==> src/rtl/arch_defs_pkg.sv <==
// rtl/arch_defs_pkg.sv - shared architecture widths, flag and output-entry types
package arch_defs_pkg;

    localparam int DATA_WIDTH     = 8;
    localparam int OUT_FIFO_DEPTH = 4;

    // CPU condition flags, shared with the flags register
    typedef struct packed {
        logic negative;
        logic carry;
        logic zero;
    } flags_t;

    // One buffered OUT result: flags sampled alongside the payload
    typedef struct packed {
        flags_t                flags;
        logic [DATA_WIDTH-1:0] data;
    } out_entry_t;

    function automatic out_entry_t make_entry(input flags_t f, input logic [DATA_WIDTH-1:0] d);
        make_entry.flags = f;
        make_entry.data  = d;
    endfunction

endpackage

==> src/rtl/out_fifo_mem.sv <==
// rtl/out_fifo_mem.sv - register array, synchronous write, asynchronous read
module out_fifo_mem #(
    parameter int WIDTH = 11,
    parameter int DEPTH = 4,
    parameter int AW    = $clog2(DEPTH)
) (
    input  logic             clk,
    input  logic             reset,
    input  logic             we,
    input  logic [AW-1:0]    waddr,
    input  logic [WIDTH-1:0] wdata,
    input  logic [AW-1:0]    raddr,
    output logic [WIDTH-1:0] rdata
);

    logic [WIDTH-1:0] mem [DEPTH];

    // Array is cleared on reset so the head output is never X
    always_ff @(posedge clk) begin
        if (reset) begin
            for (int i = 0; i < DEPTH; i++) begin
                mem[i] <= '0;
            end
        end else if (we) begin
            mem[waddr] <= wdata;
        end
    end

    assign rdata = mem[raddr];

endmodule

==> src/rtl/out_port_fifo.sv <==
// rtl/out_port_fifo.sv - FWFT output-port FIFO with sticky overrun flag
module out_port_fifo #(
    parameter int DATA_WIDTH = arch_defs_pkg::DATA_WIDTH,
    parameter int DEPTH      = arch_defs_pkg::OUT_FIFO_DEPTH
) (
    input  logic                       clk,
    input  logic                       reset,
    input  logic                       load_i,
    input  logic [DATA_WIDTH-1:0]      data_i,
    input  logic [2:0]                 flags_i,
    input  logic                       ready_i,
    output logic                       valid_o,
    output logic [DATA_WIDTH-1:0]      data_o,
    output logic [2:0]                 flags_o,
    output logic [$clog2(DEPTH+1)-1:0] count_o,
    output logic                       full_o,
    output logic                       empty_o,
    output logic                       overflow_o,
    input  logic                       clear_ovf_i
);

    import arch_defs_pkg::*;

    localparam int AW = $clog2(DEPTH);
    localparam int CW = $clog2(DEPTH+1);
    localparam int EW = DATA_WIDTH + 3;

    logic [AW-1:0] wr_ptr;
    logic [AW-1:0] rd_ptr;
    logic [CW-1:0] count_q;
    logic          ovf_q;
    logic          push;
    logic          pop;
    logic          overrun;
    logic [EW-1:0] head;
    flags_t        head_flags;

    // Status comes purely from the occupancy register
    assign valid_o    = (count_q != '0);
    assign empty_o    = (count_q == '0);
    assign full_o     = (count_q == CW'(DEPTH));
    assign count_o    = count_q;
    assign overflow_o = ovf_q;

    // A full FIFO still accepts a push when the head leaves in the same cycle
    assign pop     = valid_o && ready_i;
    assign push    = load_i && (!full_o || pop);
    assign overrun = load_i && full_o && !pop;

    out_fifo_mem #(
        .WIDTH (EW),
        .DEPTH (DEPTH)
    ) u_mem (
        .clk   (clk),
        .reset (reset),
        .we    (push),
        .waddr (wr_ptr),
        .wdata ({flags_i, data_i}),
        .raddr (rd_ptr),
        .rdata (head)
    );

    assign head_flags = flags_t'(head[EW-1 -: 3]);
    assign flags_o    = head_flags;
    assign data_o     = head[DATA_WIDTH-1:0];

    // Pointers wrap naturally because DEPTH is a power of two
    always_ff @(posedge clk) begin
        if (reset) begin
            wr_ptr <= '0;
            rd_ptr <= '0;
        end else begin
            if (push) wr_ptr <= wr_ptr + AW'(1);
            if (pop)  rd_ptr <= rd_ptr + AW'(1);
        end
    end

    // Occupancy moves only when exactly one of push/pop happens
    always_ff @(posedge clk) begin
        if (reset) begin
            count_q <= '0;
        end else begin
            case ({push, pop})
                2'b10:   count_q <= count_q + CW'(1);
                2'b01:   count_q <= count_q - CW'(1);
                default: count_q <= count_q;
            endcase
        end
    end

    // Sticky overrun; a new overrun beats a same-cycle clear
    always_ff @(posedge clk) begin
        if (reset) begin
            ovf_q <= 1'b0;
        end else if (overrun) begin
            ovf_q <= 1'b1;
        end else if (clear_ovf_i) begin
            ovf_q <= 1'b0;
        end
    end

endmodule

==> config.mk <==
export PLATFORM = asap7
export DESIGN_NAME = out_port_fifo
export DESIGN_NICKNAME = d
export VERILOG_FILES = /design/src/rtl/arch_defs_pkg.sv /design/src/rtl/out_fifo_mem.sv /design/src/rtl/out_port_fifo.sv
export SDC_FILE = /design/constraint.sdc
export NUM_CORES = 1
export LEC_CHECK = 0
export BUFFER_PORTS_ARGS = -buffer_cell BUFx3_ASAP7_75t_R
export CAP_MARGIN = 20
export CORE_ASPECT_RATIO = 0.9
export CORE_MARGIN = 1.5
export CORE_UTILIZATION = 46
export CORNER = TC
export DETAILED_ROUTE_END_ITERATION = 8
export PLACE_DENSITY_LB_ADDON = 0.05
export SLEW_MARGIN = 20
export SYNTH_ARGS = -nofsm -noshare
export SYNTH_HDL_FRONTEND = slang
export SYNTH_SLANG_ARGS = --single-unit
export TNS_END_PERCENT = 50
==> constraint.sdc <==
# times in ps, capacitances in fF
create_clock -name clk -period 375 [get_ports clk]
set_input_delay 56.25 -clock clk [delete_from_list [all_inputs] [get_ports clk]]
set_output_delay 56.25 -clock clk [all_outputs]
set_load 1 [all_outputs]
# ---- Word-level counts from Yosys, hierarchy flattened
# Memories as Yosys holds them, arrays and structs flattened. A register that Yosys moved wholly into a read port is not among the register bits.
# Index checks and enable logic that the tools add are counted.
dict set report word_totals {
  regBits 8
  ram_bits 44
  in_bits 16
  output_inout_bits 18
  wordCells 37
  n_memories 1
}
dict set report classes {
  n_addsub 4
  n_eq_ne 3
  n_mux 13
  reduce_logical 12
}
# name depth word_bits read_ports rd_ports_with_merged_regs wr line_no
set memory_table {}
lappend memory_table {u_mem.mem 4 11 1 1 4 out_fifo_mem.sv:16} ;# logic [WIDTH-1:0] mem [DEPTH];
# cell count
set ops {}
lappend ops {{$mux W11} 1}
lappend ops {{$reduce_or A11 Y1} 1}
lappend ops {{$mux W1} 8}
lappend ops {{$mux W2} 3}
lappend ops {{$pmux W3 S2} 1}
lappend ops {{$add A2 B1 Y2 const B} 2}
lappend ops {{$logic_and A1 B1 Y1} 4}
lappend ops {{$reduce_bool A2 Y1} 2}
lappend ops {{$add A3 B1 Y3 const B} 1}
lappend ops {{$eq A3 B3 Y1 const B} 1}
lappend ops {{$logic_not A3 Y1} 1}
lappend ops {{$reduce_bool A3 Y1} 1}
lappend ops {{$sub A3 B1 Y3 const B} 1}
lappend ops {{$eq A2 B1 Y1 const B} 1}
lappend ops {{$eq A2 B2 Y1 const B} 1}
lappend ops {{$logic_not A1 Y1} 2}
lappend ops {{$logic_or A1 B1 Y1} 1}

# ---- Logic depth before layout (Yosys ltp)
dict set report depth {
  depth_word 9
  depth_mapped 6
  ltp_nobuf 4
}

# ---- Cells and area by module
# A second synthesis with hierarchy kept.
dict set report hier_totals {
  hier_cells 367
  hier_area_um2 43.507
}
# module n_inst cells_each area_each_um2 seq_area_each_um2
set modules_own_cells {}
lappend modules_own_cells {out_fifo_mem 1 305 36.246 12.830}
lappend modules_own_cells {out_port_fifo 1 62 7.261 2.333}

# ---- Worst setup path after synthesis
# No wires, ideal clock.
dict set report synth_timing {
  path_kind {register to register}
  startpoint {register count_q[1], in the netlist count_o[1]}
  endpoint {memory u_mem.mem[3][10]}
  setup_ps 18.7
  t_arrival_ps 229.5
  t_required_ps 356.3
  setup_slack_ps 126.9
  stages_incl_launch_ff 7
  n_path_buf 2
  period_less_slack_ps 248.1
  cell_sequence {DFFHQNx1 > INVx4 > OR4x1 > BUFx6f > NAND3x2 > BUFx6f > AO22x2}
}
# element line_no
set synth_rtl {}
lappend synth_rtl {{from (decl)} out_port_fifo.sv:30} ;# logic [CW-1:0] count_q;
lappend synth_rtl {{from (signal assigned)} out_port_fifo.sv:84} ;# 2'b10: count_q <= count_q + CW'(1);
lappend synth_rtl {{from (signal assigned)} out_port_fifo.sv:85} ;# 2'b01: count_q <= count_q - CW'(1);
lappend synth_rtl {{from (signal assigned)} out_port_fifo.sv:86} ;# default: count_q <= count_q;
lappend synth_rtl {{to (decl)} out_fifo_mem.sv:16}

==> results.toml <==
[worst_setup_path]
critPathCaptureType = "output pin"
critPathMaxFanout = 13
cp.arrival_ps = 293
startpoint_type = "flip-flop"
required_ps = 319
worstSetupPathType = "flip-flop to output pin"

[cells_and_area]
final_nets = 373
final_util_pct = 52.6
drive_above_1_share_pct = 30.7
fillers = 481
area_growth_pct = 9.70
post-route-cell-area_um2 = 45.2
antenna_cells = 0

[route]
drt_iter0_drc = 120
wl_per_cell_um = 1.97
num_vias = 2861
postRouteAntennaNets = 0
wl_um = 830
drc = 0
vias_per_cell = 6.78
firstDrtPassIters = 2

[yosys]
ys_warn_count = 1
syn_nets = 354
synth_top_flop_cell = "DFFHQNx1"
ys_async_sr_fraction_pct = 0
yosysTopAreaCellShare_pct = 38.2
syn_area_per_cell_um2 = 0.122
yosysSeqAreaShare_pct = 38.2
synthCells = 338
synth_top_area_cell = "DFFHQNx1"
mappedNetlistArea_um2 = 41.2
ys_top_cells_by_count = "NOR2x1 (57), DFFHQNx1 (54), AND3x1 (43)"
synth_cell_types = 28
synth_area_leaders = "DFFHQNx1 (38%), NOR2x1 (12%), AND3x1 (9.1%), AO21x2 (6.7%), AO21x1 (6.6%)"
synth-seq-cells = 54
yosysMostFrequentCell = "NOR2x1"

[placed_design]
placed_cell_area_um2 = 44.2
hpwl_um = 581
place_congestion = 0.520
portBuffers = 33
dp_slack_ps = 39.1

[cts]
path_clk_slew_ps = 51
clock_latency_ps = 59
cts_sinks = 54
postCtsSetupBuffers = 0
htree_num_levels = 2
cts_tree = "done"
cts.path.max_buffers = 2
cts_root_buf = "BUFx2"
cts_hold_buf = 0
post_cts_resized = 0
numCtsBuffers = 5

[sta]
tightest_slew_ps = 121
fin_hold_ws_ps = 10.5
fmax_ghz = 2.86
slew_headroom_pct = 62.2
rsz0062_at_grt = "false"
tns_ps = 0
min_period_ps = 350
setup_ws_ps = 25.5
slew_violations = 0
fin_crit_sh_pct = 93.2
hold_viol = 0
fin_worst_skew_ps = 5.42
setup_viol = 0

[floorplan]
die_w_um = 13.0
die-area_um2 = 155
start_util_pct = 48.0
die_y_um = 12.0
rows = 32
pin_count = 34
design.core.area_um2 = 85.8

[pwr]
power.leakage_uw = 0.0437
power.density_nw_per_um2 = 7470
ir_drop_v = 0.00209

[min_path]
hp-class = "input pin to flip-flop"

[global_routing]
grt_pass1_vias = 2567
overflow = 0
globalRouteTotalUtil_pct = 6.49
grt_max_degree = 29
grt_pass1_wl_mm = 1.31

[status]
status = "complete, no violations"

[run]
cap_violations = 0
==> worst max-delay path: stages (launching register included) <==
cell and delay [ps]:
DFFHQNx2 95, BUFx3 45, NAND2x1 12, OA211x2 36, AO21x1 23, BUFx3 18
==> sequential cells by signal, indices dropped and copies added, names as in the netlist, named ones only <==
signal      flops
rd_ptr          2
overflow_o      1
wr_ptr          2
u_mem.mem      44
count_o         3
==> worst paths after layout <==
path | start | depth (start not counted) | end | slack (ps)
hold / removal | flags_i[0] | 2 | u_mem.mem[3][8] | 11
setup / recovery | flip-flop | 5 | flags_o[2] | 25
setup reg to reg | count_o[1] | 4 | u_mem.mem[3][5] | 58
hold reg to reg | rd_ptr[0] | 2 | rd_ptr[0] | 67
==> layout make-up <==
| type | count | area [um^2] | share of cell area (%) |
|---|---|---|---|
| tap | 64 | 1.87 | 4.13 |
| clock buffer | 7 | 0.875 | 1.94 |
| timing repair buffer | 40 | 3.56 | 7.88 |
| clock inverter | 1 | 0.0729 | 0.161 |
| multi-input combinational | 221 | 21.4 | 47.5 |
| inverter | 35 | 1.60 | 3.55 |
| sequential | 54 | 15.8 | 34.9 |
==> report_power, final <==
part	switching (uW)	leakage (uW)	internal (uW)
Sequential	6.34	0.0120	179
Clock	55.2	0.00120	43.8
Combinational	26.0	0.0305	26.9
==> metrics by stage <==
stage	power, uW	cells
after floorplan	232	338
after global placement	247	414
after detailed placement	247	414
after CTS	339	422
after global routing	347	422
final	337	422
==> per-layer routing <==
layer	track usage (%)	vias up	wire, um
M5	1.64	0	27
M7	0	-	0
M1	-	1165	-
M4	1.68	30	54
M2	17.3	1534	389
M6	0	0	0
M3	11.3	132	359
==> cells in the final DEF, fill, tap and decap left out <==
master / n
BUFx2: 6
NAND2x2: 1
NOR2x1: 57
AO32x1: 1
OA21x2: 1
NAND3x2: 1
OA33x2: 1
XOR2x2: 3
INVx1: 33
OR5x1: 1
AND4x1: 6
OR3x1: 4
AO22x1: 1
DFFHQNx2: 1
NAND2x1: 15
AO22x2: 10
INVx4: 1
OA211x2: 11
BUFx3: 39
BUFx6f: 1
OAI21x1: 1
DFFHQNx1: 53
AO21x2: 27
AND3x1: 43
BUFx24: 1
AND2x2: 4
AO21x1: 31
OR4x1: 2
INVx3: 2
==> logic make-up after synthesis <==
logic type | Yosys count | share of synthesized area, %
flops | 54 | 38.2
compound gates | 84 | 21.4
xor+xnor | 3 | 1.17
buf+inv | 63 | 9.70
simple gates | 134 | 29.5
(Power assumes the default switching activity.)
